--- config.mk ---
export PLATFORM = ihp-sg13g2
export DESIGN_NAME = exception_unit
export DESIGN_NICKNAME = d
export VERILOG_FILES = /design/src/rtl/exception_unit.sv
export SDC_FILE = /design/constraint.sdc
export NUM_CORES = 1
export LEC_CHECK = 0
export BUFFER_PORTS_ARGS = -buffer_cell sg13g2_buf_2
export CORE_ASPECT_RATIO = 0.9
export CORE_MARGIN = 20
export CORE_UTILIZATION = 45
export CTS_BUF_LIST = sg13g2_buf_4 sg13g2_buf_8
export DETAILED_ROUTE_END_ITERATION = 7
export GPL_TIMING_DRIVEN = 0
export PLACE_DENSITY = 0.86
export SLEW_MARGIN = 20
export SYNTH_ARGS = -nofsm -noshare
export SYNTH_HDL_FRONTEND = slang
export SYNTH_SLANG_ARGS = --single-unit
--- constraint.sdc ---
create_clock -name clk -period 1.4 [get_ports clk]
set_input_delay 0.14 -clock clk [delete_from_list [all_inputs] [get_ports clk]]
set_output_delay 0.14 -clock clk [all_outputs]
set_load 0.02 [all_outputs]
--- src/rtl/exception_unit.sv ---
// Exception controller for the single-cycle LEGv8 core: tracks NORMAL/HANDLER/FAULT mode,
// captures ELR/ESR/ECNT on exception entry, redirects fetch and serves the registers to MRS.
module exception_unit #(
  parameter int           N      = 64,
  parameter logic [N-1:0] VECTOR = 64'hD8
) (
  input  logic         clk,
  input  logic         reset,
  input  logic [3:0]   EStatus,
  input  logic         ERet,
  input  logic         ExtIRQ,
  input  logic [N-1:0] imem_addr_F,
  input  logic [N-1:0] NextPC,
  input  logic [1:0]   SysRegSel,
  output logic [N-1:0] SysRegData,
  output logic         Exc,
  output logic [N-1:0] ExcVector,
  output logic [N-1:0] ELR_out,
  output logic         InHandler,
  output logic         ExtAck,
  output logic         Halt
);

  typedef enum logic [1:0] {
    S_NORMAL  = 2'd0,
    S_HANDLER = 2'd1,
    S_FAULT   = 2'd2
  } state_e;

  localparam logic [3:0] ESR_IRQ = 4'b0001;
  localparam logic [7:0] ECNT_MAX = 8'hFF;

  state_e       state_q, state_d;
  logic [N-1:0] elr_q, elr_d;
  logic [3:0]   esr_q, esr_d;
  logic [7:0]   ecnt_q, ecnt_d;
  logic         ack_q, ack_d;

  logic         sync_exc;
  logic         irq_take;
  logic [7:0]   ecnt_inc;

  // A synchronous exception always beats the interrupt; IRQs are only seen in NORMAL.
  assign sync_exc = (EStatus != 4'b0000);
  assign irq_take = (state_q == S_NORMAL) && !sync_exc && ExtIRQ;
  assign ecnt_inc = (ecnt_q == ECNT_MAX) ? ecnt_q : ecnt_q + 8'd1;

  // State register
  // NOTE: sequential state uses non-blocking assignments so every flop samples pre-edge values.
  always_ff @(posedge clk or negedge reset) begin
    if (!reset) begin
      state_q <= S_NORMAL;
    end else begin
      state_q <= state_d;
    end
  end

  // Next-state logic
  // NOTE: every combinational output gets a default first so no path infers a latch.
  always_comb begin
    state_d = state_q;
    case (state_q)
      S_NORMAL: begin
        if (sync_exc || ExtIRQ) state_d = S_HANDLER;
      end
      S_HANDLER: begin
        if (sync_exc)  state_d = S_FAULT;
        else if (ERet) state_d = S_NORMAL;
      end
      S_FAULT:  state_d = S_FAULT;
      default:  state_d = S_NORMAL;
    endcase
  end

  // System register update logic
  always_comb begin
    elr_d  = elr_q;
    esr_d  = esr_q;
    ecnt_d = ecnt_q;
    ack_d  = 1'b0;
    case (state_q)
      S_NORMAL: begin
        if (sync_exc) begin
          elr_d  = imem_addr_F;
          esr_d  = EStatus;
          ecnt_d = ecnt_inc;
        end else if (irq_take) begin
          elr_d  = NextPC;
          esr_d  = ESR_IRQ;
          ecnt_d = ecnt_inc;
          ack_d  = 1'b1;
        end
      end
      S_HANDLER: begin
        // Nested fault records the new syndrome but keeps the original return address.
        if (sync_exc) esr_d = EStatus;
      end
      default: ;
    endcase
  end

  always_ff @(posedge clk or negedge reset) begin
    if (!reset) begin
      elr_q  <= '0;
      esr_q  <= '0;
      ecnt_q <= '0;
      ack_q  <= 1'b0;
    end else begin
      elr_q  <= elr_d;
      esr_q  <= esr_d;
      ecnt_q <= ecnt_d;
      ack_q  <= ack_d;
    end
  end

  // Output logic
  always_comb begin
    Exc       = 1'b0;
    InHandler = 1'b0;
    Halt      = 1'b0;
    case (state_q)
      S_NORMAL:  Exc       = sync_exc || ExtIRQ;
      S_HANDLER: InHandler = 1'b1;
      S_FAULT:   Halt      = 1'b1;
      default: ;
    endcase
  end

  always_comb begin
    SysRegData = '0;
    case (SysRegSel)
      2'b00:   SysRegData = elr_q;
      2'b01:   SysRegData = {{(N-4){1'b0}}, esr_q};
      2'b10:   SysRegData = {{(N-8){1'b0}}, ecnt_q};
      default: SysRegData = '0;
    endcase
  end

  assign ExcVector = VECTOR;
  assign ELR_out   = elr_q;
  assign ExtAck    = ack_q;

endmodule

# [Word level (Yosys, flattened, before mapping)]
# Cells that the tools add are included.
# W data, S select, Z words.
[op_classes] n_addsub=1 n_mul=0 div=0 magnitude_cmp=0 n_eq_ne=9 shift=0 n_mux=20 bitwise=0 reduce_logical=12
[ops] op="$pmux W64 S3" n=1
[ops] op="$mux W64" n=2
[ops] op="$mux W8" n=3
[ops] op="$mux W4" n=3
[ops] op="$add A8 B1 Y8 const B" n=1
[ops] op="$eq A8 B8 Y1 const B" n=1
[ops] op="$pmux W4 S2" n=1
[ops] op="$mux W1" n=6
[ops] op="$mux W2" n=3
[ops] op="$ne A3 B3 Y1 const B" n=2
[ops] op="$pmux W2 S3" n=1
[ops] op="$eq A2 B1 Y1 const B" n=2
[ops] op="$eq A2 B2 Y1 const B" n=2
[ops] op="$logic_not A2 Y1" n=2
[ops] op="$reduce_and A2 Y1" n=2
[ops] op="$reduce_bool A2 Y1" n=2
[ops] op="$reduce_bool A4 Y1" n=1
[ops] op="$reduce_and A3 Y1" n=1
[ops] op="$logic_and A1 B1 Y1" n=2
[ops] op="$ne A2 B1 Y1 const B" n=1
[ops] op="$ne A2 B2 Y1 const B" n=1
[ops] op="$logic_not A1 Y1" n=1
[ops] op="$logic_or A1 B1 Y1" n=1
[word_totals] regBits=79 latchBits=0 ram_bits=0 mem_bits_ro=0 input_bits=138 mem_count=0

# [Logic depth before layout (Yosys ltp)]
# Gate-level depths: netlist (run 1).
[logic_depth] ltp_word=7 mapped_depth=8 depth_no_buf=5

# [Least setup slack after synthesis (run 1)]
# OpenSTA, ideal clock, no wires.
[synth_timing] kind="reg2reg" from="reg state_q[0]" to="reg ecnt_q[1]" arrival_time_ns=0.890 path_slack_ns=0.388 path_stages_with_launch=8 n_path_buf=2 period_less_slack_ns=1.012 path_cell_list="dfrbpq_1 -> or2_1 -> buf_2 -> a21o_1 -> buf_4 -> inv_1 -> nand3_1 -> xnor2_1"
[synth_between] elab_chain_cells=5
[synth_lines] item="start: declaration" line_no="33" text="state_e state_q, state_d;"
[synth_lines] item="start signal: assignment" line_no="54" text="state_q <= state_d;"
[synth_lines] item="$logic_not A2 Y1 *" line_no="45, 81"
[synth_lines] item="$logic_and A1 B1 Y1 (2 in a row)" line_no="45" text="assign irq_take = (state_q == S_NORMAL) && !sync_exc && ExtIRQ;"
[synth_lines] item="$reduce_bool A2 Y1 (no source line)"
[synth_lines] item="$reduce_and A2 Y1 (no source line) *"
[synth_lines] item="end signal: assignment" line_no="111" text="ecnt_q <= ecnt_d;"
[synth_lines] item="end: declaration" line_no="36" text="logic [7:0] ecnt_q, ecnt_d;"
# Mark *: on every way between the ends. The rest lies on a longest branch, timed or not.
# A chain may end at the register's enable or synchronous reset.

# [Worst setup path after layout (run 1)]
[layout_timing] from="in EStatus[2]" to="reg elr_q[55] (netlist: ELR_out[55])"
[layout_between] elab_chain_cells=6 word_cells_on_any_way=7
[layout_lines] item="start: declaration" line_no="9" text="input logic [3:0] EStatus,"
[layout_lines] item="$reduce_bool A4 Y1 *" line_no="44" text="assign sync_exc = (EStatus != 4'b0000);"
[layout_lines] item="$logic_not A1 Y1" line_no="45"
[layout_lines] item="$logic_and A1 B1 Y1 (2 in a row)" line_no="45"
[layout_lines] item="$reduce_bool A2 Y1 (no source line)"
[layout_lines] item="$reduce_and A2 Y1 (no source line)"
[layout_lines] item="end signal: assignment" line_no="109" text="elr_q <= elr_d;"
[layout_lines] item="end: declaration" line_no="34" text="logic [N-1:0] elr_q, elr_d;"
# Marks and branches as above.

==> results by group, run 1 <==
Job
  • Max-Cap Viols: 0

Setup path
  • Worst R2R End: ELR_out[11]$_DFFE_PN0P_
  • Startpoint Class: input port
  • Worst Reg2Reg Path Length in Cells: 10
  • Reg2Reg Setup Slack: 0.12 ns
  • Worst-path maximum fanout: 8
  • Data required, critical path: 1.48 ns
  • RR Startpoint: state_q[0]$_DFFE_PN0P_
  • Worst setup EP type: flop
  • Arr. time, crit path: 1.38 ns
  • CP Class: in -> reg

CTS
  • Clk sinks: 79
  • # H-tree levels: 4
  • Worst skew pair latency: 0.22 ns
  • CTS tree: done
  • Hold-fix buffers, CTS: 0
  • Worst-path clk slew: 0.03 ns
  • Total setup buffers inserted after CTS: 0
  • Root buffer cell: buf_8
  • Num CTS Buffers: 17
  • CTS Buffer Depth: 2

Final layout
  • Share of post-route cells with drive strength above 1: 35.86%
  • Final instance area: 11650 sq um
  • Layout area overhead: 46.43%
  • Post-Layout Cell Count: 912
  • Fin nets: 1051
  • ANT cells: 0

Die
  • Starting Density: 47.09%
  • Die H: 166.1 um
  • # Taps: 0
  • Chip Width: 180.2 um
  • Top-Level Pins: 334
  • Die area: 29930 sq um
  • Core area: 16900 sq um
  • Row cnt: 32

Logic synthesis
  • Cell count after synthesis: 514
  • Dominant synthesized flop cell: dfrbpq_1
  • Post-synthesis cell type count: 30
  • Avg Cell Area, Syn: 15.48 sq um
  • Dominant cell type by area after synthesis: dfrbpq_1
  • Largest cells by area after synthesis: dfrbpq_1, a22oi_1, o21ai_1
  • Most frequent cell after synthesis: buf_1
  • Synth Warn #: 1
  • Seq/Total Area, Yosys: 48.66%
  • Area share of the largest cell type after synthesis: 48.66%
  • Synth Register Bits: 79
  • Post-synth top cells: buf_1, dfrbpq_1, nand2_1
  • Mapped cell area: 7956 sq um

Placed design
  • Post-DP HPWL: 23210 um
  • Routability cong.: 0.6670
  • Buffers on Ports: 267
  • # placed instances: 893
  • Dpl ws: -0.2656 ns
  • Placed inst area: 11190 sq um

Routing
  • Routed Antenna Nets: 0
  • DRC viols: 0
  • Initial DRT Pass Iterations: 4
  • Vias/cell: 5.300
  • Vias: 4834
  • DRT iter0 DRCs: 219
  • Wirelength per Cell: 29.71 um
  • Final wirelength: 27090 um

Global route
  • First-pass GRT wire length: 39460 um
  • GRT overflow: 0
  • Largest net degree at the start of global routing: 17
  • Initial antenna violation count: 0
  • Overall Global Routing Usage: 11.87%
  • Number of global-route vias before repair: 5120

Timing
  • Max-fanout violation count: 1
  • Relative slew slack: 89.80%
  • Final worst slack: 0.1044 ns
  • Crit share post-route: 92.54%
  • Final hold violations: 0
  • Period minus WS final: 1.296 ns
  • Fin. max-slew vios: 0
  • # setup viols final: 0
  • Max Clock Skew: 0.002727 ns
  • Highest Clock Rate: 0.7719 GHz
  • RSZ-0062 raised after global routing: false
  • Worst hold slack: 0.1212 ns
  • Worst Tran Pin Value: 0.2557 ns

Hold path
  • Beginning of the worst hold path: NextPC[47]
  • Worst Hold Path EP: ELR_out[47]$_DFFE_PN0P_
  • Worst Hold Class: in -> reg
  • Hold Crit Depth: 3

Power
  • Worst vdd ir: 36.52 mV
  • Total Power: 10550 uW
  • Pwr Density: 905.9 nW/um^2
  • Total leakage power: 0.4128 uW

Status
  • Failing checks: fanout limit
  • Status: finished with violations
[cells by family (layout without fill, tap and decap cells)]
| kind of cell | count (synthesis) | count (layout) | synth area share [%] |
|---|---|---|---|
| AO/OA/AOI/OAI | 146 | 146 | 18.22 |
| multiplexers | 6 | 6 | 1.369 |
| XOR/XNOR | 3 | 3 | 0.5475 |
| flip-flops | 79 | 79 | 48.66 |
| buffers and inverters | 107 | 443 | 12.73 |
| AND/OR/NAND/NOR | 171 | 171 | 18.30 |
| other | 2 | 64 | 0.1825 |
[repair_timing]
| item | CTS | global route |
|---|---|---|
| setup endpoints to repair | 59 | 65 |
| gates resized for setup | 10 | 9 |
| pin swaps | 0 | 0 |
| endpoints found under the hold margin | 0 | 0 |
[cells in the final DEF (no fill, tap or decap), types with 2 or more instances in the layout]
| cell type | n |
|---|---|
| buf_2 | 286 |
| buf_1 | 118 |
| dfrbpq_1 | 77 |
| nand2_1 | 77 |
| o21ai_1 | 70 |
| a22oi_1 | 64 |
| tielo | 60 |
| and2_1 | 58 |
| buf_8 | 30 |
| a21oi_1 | 9 |
| nor2b_1 | 8 |
| nand2b_1 | 7 |
| mux2_1 | 6 |
| nor2_1 | 5 |
| buf_4 | 5 |
| inv_1 | 4 |
| tiehi | 4 |
| a21o_1 | 3 |
| nand3_1 | 3 |
| nor4_1 | 3 |
| nor4_2 | 2 |
| nor3_1 | 2 |
| xor2_1 | 2 |
| dfrbpq_2 | 2 |
[sequential cells by signal, indices dropped and copies added, names as in the netlist]
name	flops
ELR_out	64
ExtAck	1
ecnt_q	8
esr_q	4
state_q	2
[layout make-up]
class                           count  area [sq um]
Clock inverter                      1         5.443
Inverter                            3         16.33
Tie cell                           64         464.5
Clock buffer                       17         401.0
Fill cell                         852          5245
Multi-Input combinational cell    326          3059
Buffer                            104         997.9
Timing Repair Buffer              318          2832
Sequential cell                    79          3874
[through the flow]
stage	TNS (ns)	util [%]
global placement	0	64.09
CTS	0	68.75
detailed placement	-11.49	66.24
global route	0	68.95
finish	0	68.95
floorplan	0	-
[power breakdown]
group / internal [uW] / total [uW] / switching [uW]
Sequential: 4570 / 5150 / 575
Combinational: 1640 / 3940 / 2300
Clock: 884 / 1470 / 581
[worst max-delay path by stage]
stage	end	depth (start not counted)	start	slack, ns
4_1_cts	SysRegData[52]	9	SysRegSel[1]	0.004
2_1_floorplan	ecnt_q[1]$_DFFE_PN0P_	7	state_q[0]$_DFFE_PN0P_	0.39
3_5_place_dp	ELR_out[4]$_DFFE_PN0P_	10	EStatus[2]	-0.27
5_1_grt	SysRegData[17]	9	SysRegSel[0]	0.01
6_report	ELR_out[55]$_DFFE_PN0P_	10	EStatus[2]	0.10
3_3_place_gp	ELR_out[10]$_DFFE_PN0P_	1	reset	0.02
[metal layers]
layer | global-route usage, % | routed length [um] | part of all wire, % | vias to the layer above
Metal1 | - | - | - | 2492
Metal4 | 0.1043 | 594 | 2.2 | 2
Metal3 | 21.44 | 13810 | 51 | 106
Metal2 | 26.42 | 12670 | 47 | 2234
Metal5 | 0 | 20 | 0.074 | -
[critical path, cell delays in order]
cell and delay (ns):
buf_2 0.07, or4_1 0.20, buf_2 0.12, nor2_2 0.07
buf_8 0.09, buf_2 0.17, buf_8 0.12, buf_1 0.16
a22oi_1 0.12, o21ai_1 0.12
(Power assumes the default switching activity.)
==> inputs of run 2 (changes only) <==
--- a/config.mk
+++ b/config.mk
@@ -7,12 +7,11 @@
 export LEC_CHECK = 0
 export BUFFER_PORTS_ARGS = -buffer_cell sg13g2_buf_2
 export CORE_ASPECT_RATIO = 0.9
-export CORE_MARGIN = 20
-export CORE_UTILIZATION = 45
+export CORE_UTILIZATION = 40
 export CTS_BUF_LIST = sg13g2_buf_4 sg13g2_buf_8
 export DETAILED_ROUTE_END_ITERATION = 7
 export GPL_TIMING_DRIVEN = 0
-export PLACE_DENSITY = 0.86
+export PLACE_DENSITY = 0.78
 export SLEW_MARGIN = 20
 export SYNTH_ARGS = -nofsm -noshare
 export SYNTH_HDL_FRONTEND = slang
==> run 2 against run 1 <==
Compared with the run above: the run still ends with fanout limit unresolved; core utilization shrank 9.6 points; fmax is 3.3% lower; largest power group unchanged; sequential share of layout area is essentially flat; non-clock buffer count did not move; routed wire length decreased by 1.0%.
==> results by group, run 2 (synthesis gave the netlist of run 1 again) <==
Status
  • Status: finished with violations
  • Failing checks: fanout limit

Global route
  • Largest net degree at the start of global routing: 17
  • GRT overflow: 0
  • Number of global-route vias before repair: 5031
  • First-pass GRT wire length: 38410 um
  • Overall Global Routing Usage: 11.27%
  • Initial antenna violation count: 0

CTS
  • # H-tree levels: 4
  • Clk sinks: 79
  • Num CTS Buffers: 17
  • Total setup buffers inserted after CTS: 0
  • Worst-path clk slew: 0.03 ns
  • CTS Buffer Depth: 2
  • Root buffer cell: buf_8
  • Hold-fix buffers, CTS: 0
  • CTS tree: done
  • Worst skew pair latency: 0.23 ns

Die
  • # Taps: 0
  • Chip Width: 183.7 um
  • Row cnt: 35
  • Top-Level Pins: 334
  • Die area: 31000 sq um
  • Die H: 168.8 um
  • Starting Density: 40.55%
  • Core area: 19620 sq um

Routing
  • Vias/cell: 5.247
  • DRT Metal2 WL: 12530 um
  • Final wirelength: 26820 um
  • Vias: 4785
  • Wirelength per Cell: 29.41 um
  • Routed Antenna Nets: 0
  • Initial DRT Pass Iterations: 4
  • DRC viols: 0
  • Metal4 wire length: 490 um
  • WL Metal3: 13800 um
  • DRT iter0 DRCs: 223

Hold path
  • Worst Hold Class: in -> reg
  • Hold Crit Depth: 3

Timing
  • Max Clock Skew: 0.006890 ns
  • Final worst slack: 0.06053 ns
  • Crit share post-route: 95.68%
  • Final hold violations: 0
  • Period minus WS final: 1.339 ns
  • Worst hold slack: 0.1172 ns
  • Fin. max-slew vios: 0
  • RSZ-0062 raised after global routing: false
  • # setup viols final: 0
  • Highest Clock Rate: 0.7466 GHz
  • Worst Tran Pin Value: 0.2491 ns
  • Max-fanout violation count: 1
  • Relative slew slack: 90.06%

Setup path
  • CP Class: in -> out
  • Startpoint Class: input port
  • Arr. time, crit path: 1.20 ns
  • Data required, critical path: 1.26 ns
  • Worst Reg2Reg Path Length in Cells: 10
  • Worst setup EP type: output pin
  • Worst-path maximum fanout: 8

Power
  • Total leakage power: 0.5810 uW
  • Total Power: 10560 uW
  • Pwr Density: 906.2 nW/um^2
  • Worst vdd ir: 12.44 mV
  • Switching fraction of total power: 32.73%
  • Psw: 3456 uW
  • Clock group share of total power: 14.2%
  • Power Internal: 7103 uW
  • Share of total power in sequential cells: 48.5%
  • Gate power share: 37.2%

Placed design
  • # placed instances: 894
  • Buffers on Ports: 267
  • Dpl ws: -0.3065 ns
  • Routability cong.: 0.5881
  • Post-DP HPWL: 22700 um
  • Placed inst area: 11200 sq um

Final layout
  • Largest register FFs: 64
  • Layout area overhead: 46.45%
  • Most frequent cells in the layout: buf_2, buf_1, dfrbpq_1, nand2_1, o21ai_1
  • ANT cells: 0
  • Fin nets: 1051
  • Post-Layout Cell Count: 912
  • Final instance area: 11650 sq um
  • Commonest non-fill, non-tap cell in the layout: buf_2
  • Share of post-route cells with drive strength above 1: 36.18%

Job
  • Max-Cap Viols: 0
==> run 2: area by class of cell <==
cell class                      count  area, sq um
Buffer                            104        996.1
Timing Repair Buffer              318         2832
Sequential cell                    79         3874
Clock inverter                      1        5.443
Multi-Input combinational cell    326         3063
Clock buffer                       17        401.0
Inverter                            3        16.33
Fill cell                        1068         7971
Tie cell                           64        464.5
==> run 2: final timing paths <==
kind | to | from | slack [ns]
hold reg to reg | state_q[0]$_DFFE_PN0P_ | state_q[1]$_DFFE_PN0P_ | 0.28
hold / removal | ELR_out[16]$_DFFE_PN0P_ | NextPC[16] | 0.12
min in group asynchronous | state_q[1]$_DFFE_PN0P_ | reset | 0.30
setup reg to reg | ELR_out[57]$_DFFE_PN0P_ | state_q[1]$_DFFE_PN0P_ | 0.10
max in group asynchronous | ELR_out[18]$_DFFE_PN0P_ | reset | 0.52
setup / recovery | SysRegData[16] | SysRegSel[0] | 0.06
==> run 2: power by group through the flow <==
stage               Clock [uW]  Combinational, uW  Sequential, uW
finish                    1500               3930            5130
floorplan                    0               1770            5470
global placement             0               3700            5130
global route              1600               4270            5230
CTS                       1510               3920            5120
detailed placement           0               3880            5140
==> run 2: metrics by stage <==
| stage | utilization [%] | TNS (ns) |
|---|---|---|
| 3_5_place_dp | 57.07 | -14.22 |
| 6_report | 59.38 | 0 |
| 3_3_place_gp | 55.18 | -0.03535 |
| 5_1_grt | 59.38 | 0 |
| 2_1_floorplan | - | 0 |
| 4_1_cts | 59.26 | 0 |
==> run 2: repair_timing <==
| item | CTS | global route |
|---|---|---|
| resized for setup | 12 | 9 |
| setup endpoints to repair | 72 | 74 |
| hold endpoints to repair | 0 | 0 |
| pin swaps | 0 | 0 |
==> run 2: metal layers <==
layer	share of wire, %	track usage, %
Metal4	1.8	0.1885
Metal3	51	20.54
Metal5	0.026	0
Metal2	47	24.66
==> run 2: worst max-delay path, cell delays in order <==
cell and delay [ns]:
buf_1 0.07, buf_2 0.13, nor2_2 0.09, buf_2 0.13, buf_4 0.14, buf_1 0.11
buf_1 0.16, and2_1 0.12, buf_2 0.10
==> inputs of run 3 (changes only) <==
--- a/config.mk
+++ b/config.mk
@@ -10,6 +10,7 @@
 export CORE_UTILIZATION = 40
 export CTS_BUF_LIST = sg13g2_buf_4 sg13g2_buf_8
 export DETAILED_ROUTE_END_ITERATION = 7
+export GPL_ROUTABILITY_DRIVEN = 1
 export GPL_TIMING_DRIVEN = 0
 export PLACE_DENSITY = 0.78
 export SLEW_MARGIN = 20
==> constraint.sdc (replaced) <==
create_clock -name clk -period 1.4 [get_ports clk]
set_input_delay 0.28 -clock clk [delete_from_list [all_inputs] [get_ports clk]]
set_output_delay 0.28 -clock clk [all_outputs]
set_load 0.02 [all_outputs]
==> run 3 against run 2 <==
Compared with the run above: the run still ends with fanout limit unresolved; core utilization grew 0.99 points; register-to-register slack about the same; die area did not move; worst setup slack improved by 0.012 ns; worst hold slack gained 0.14 ns; combinational power up 1%; count of clock-buffer cells in the layout stayed put; first-iteration DRC count is 4.5% higher; clock skew barely moved; via count fell by 0.21%; flip-flop and latch count unchanged; power increased by 0.36%.
==> results by group, run 3 (synthesis gave the netlist of run 1 again) <==
Setup path
  • Arr. time, crit path: 1.05 ns
  • Slowest CP cell: buf_1
  • Worst R2R End: ELR_out[57]$_DFFE_PN0P_
  • Startpoint Class: input port
  • Data required, critical path: 1.12 ns
  • Worst setup EP type: output pin
  • Worst-path maximum fanout: 8
  • CP max stage delay: 0.17 ns
  • RR Startpoint: state_q[1]$_DFFE_PN0P_
  • Worst Reg2Reg Path Length in Cells: 10
  • CP Cell Sequence: buf_2, buf_8, nor2_2, buf_1, buf_8, and2_1, buf_2
  • Reg2Reg Setup Slack: 0.10 ns
  • CP Class: in -> out

Die
  • Starting Density: 40.55%
  • Top-Level Pins: 334
  • # Taps: 0
  • Chip Width: 183.7 um
  • Row cnt: 35
  • Die area: 31000 sq um
  • Core area: 19620 sq um
  • Die H: 168.8 um

Power
  • Switching fraction of total power: 32.70%
  • Pwr Density: 894.5 nW/um^2
  • Total Power: 10600 uW
  • Gate power share: 37.4%
  • Power Internal: 7131 uW
  • Psw: 3465 uW
  • Total leakage power: 0.5768 uW
  • Clock group share of total power: 14.2%
  • Worst vdd ir: 12.41 mV
  • Share of total power in sequential cells: 48.4%

CTS
  • Worst skew pair latency: 0.23 ns
  • Root buffer cell: buf_8
  • CTS tree: done
  • Clk sinks: 79
  • Worst-path clk slew: 0.03 ns
  • CTS Buffer Depth: 2
  • Num CTS Buffers: 17
  • # H-tree levels: 4

Routing
  • Vias/cell: 5.219
  • Vias: 4775
  • Wirelength per Cell: 29.47 um
  • Routed Antenna Nets: 0
  • Metal4 wire length: 513 um
  • DR top layer: Metal4
  • Initial DRT Pass Iterations: 4
  • WL Metal3: 13810 um
  • DRT iter0 DRCs: 233
  • DRC viols: 0
  • Final wirelength: 26960 um
  • DRT Metal2 WL: 12630 um

Global route
  • Number of global-route vias before repair: 5033
  • Largest net degree at the start of global routing: 17
  • First-pass GRT wire length: 38560 um
  • Initial antenna violation count: 0
  • GRT overflow: 0
  • Overall Global Routing Usage: 11.31%

Timing
  • Worst Tran Pin Value: 0.2491 ns
  • RSZ-0062 raised after global routing: false
  • Worst hold slack: 0.2565 ns
  • Final setup TNS: 0 ns
  • Final worst slack: 0.07214 ns
  • Fin. max-slew vios: 0
  • Period minus WS final: 1.328 ns
  • Crit share post-route: 94.85%
  • Final hold violations: 0
  • Max-fanout violation count: 1
  • Highest Clock Rate: 0.7531 GHz
  • Max Clock Skew: 0.006953 ns
  • # setup viols final: 0
  • Relative slew slack: 90.06%

Hold path
  • Hold Crit Depth: 3
  • Worst Hold Class: in -> reg
  • Worst Hold Path EP: ELR_out[41]$_DFFE_PN0P_
  • Beginning of the worst hold path: NextPC[41]

Final layout
  • Fin nets: 1054
  • Storage cell area: 3874 sq um
  • Share of post-route cells with drive strength above 1: 37.60%
  • Layout area overhead: 48.89%
  • Multi-input gate area: 3063 sq um
  • Fin util: 60.37%
  • ANT cells: 0
  • Commonest non-fill, non-tap cell in the layout: buf_2
  • Most frequent cells in the layout: buf_2, buf_1, dfrbpq_1, nand2_1, o21ai_1
  • Largest register FFs: 64
  • Filler instances: 1051

Placed design
  • Post-DP HPWL: 22700 um
  • Dpl ws: -0.4775 ns
  • Buffers on Ports: 267
  • Routability cong.: 0.5881

Job
  • Max-Cap Viols: 0

Status
  • Status: finished with violations
  • Failing checks: fanout limit
[run 3: critical path, delay by kind of cell]
family	cells	cell delay, ns
buf+inv	5	0.58
simple gates	2	0.19
[run 3: timing repair]
| item | 4_1_cts | 5_1_grt |
|---|---|---|
| pin swaps | 1 | 4 |
| hold buffers | 0 | 0 |
| setup buffers | 2 | 3 |
| endpoints found under the setup margin | 97 | 88 |
| resized for setup | 40 | 15 |
[run 3: power by group through the flow]
| stage | sequential, uW | combinational, uW | clock, uW |
|---|---|---|---|
| finish | 5130 | 3970 | 1500 |
| global route | 5230 | 4300 | 1600 |
| CTS | 5120 | 3940 | 1510 |
| detailed placement | 5140 | 3880 | 0 |
| global placement | 5130 | 3700 | 0 |
| floorplan | 5470 | 1770 | 0 |
[run 3: layer usage]
metal / up-vias / track usage, %
Metal1: 2506 / -
Metal4: 0 / 0.2610
Metal5: - / 0
Metal2: 2193 / 24.85
Metal3: 76 / 20.47
[run 3: through the flow]
stage / instances / instance area, sq um
after floorplan: 576 / 8406
after detailed placement: 894 / 11200
after CTS: 914 / 11810
after global routing: 915 / 11850
final: 915 / 11850
after global placement: 843 / 10830
[run 3: layout make-up]
cell class	count	share of cell area, %
clock buffer	17	3.385
sequential	79	32.70
timing repair buffer	323	25.49
clock inverter	1	0.04595
buffer	102	8.470
multi-input combinational	326	25.85
tie	64	3.921
inverter	3	0.1378
[run 3: how the worst max path moves through the flow]
stage,startpoint,to,cells past startpoint
2_1_floorplan,SysRegSel[0],SysRegData[11],5
3_3_place_gp,reset,ELR_out[2]$_DFFE_PN0P_,1
3_5_place_dp,SysRegSel[0],SysRegData[51],9
4_1_cts,SysRegSel[0],SysRegData[10],8
5_1_grt,SysRegSel[0],SysRegData[10],7
6_report,SysRegSel[0],SysRegData[10],7
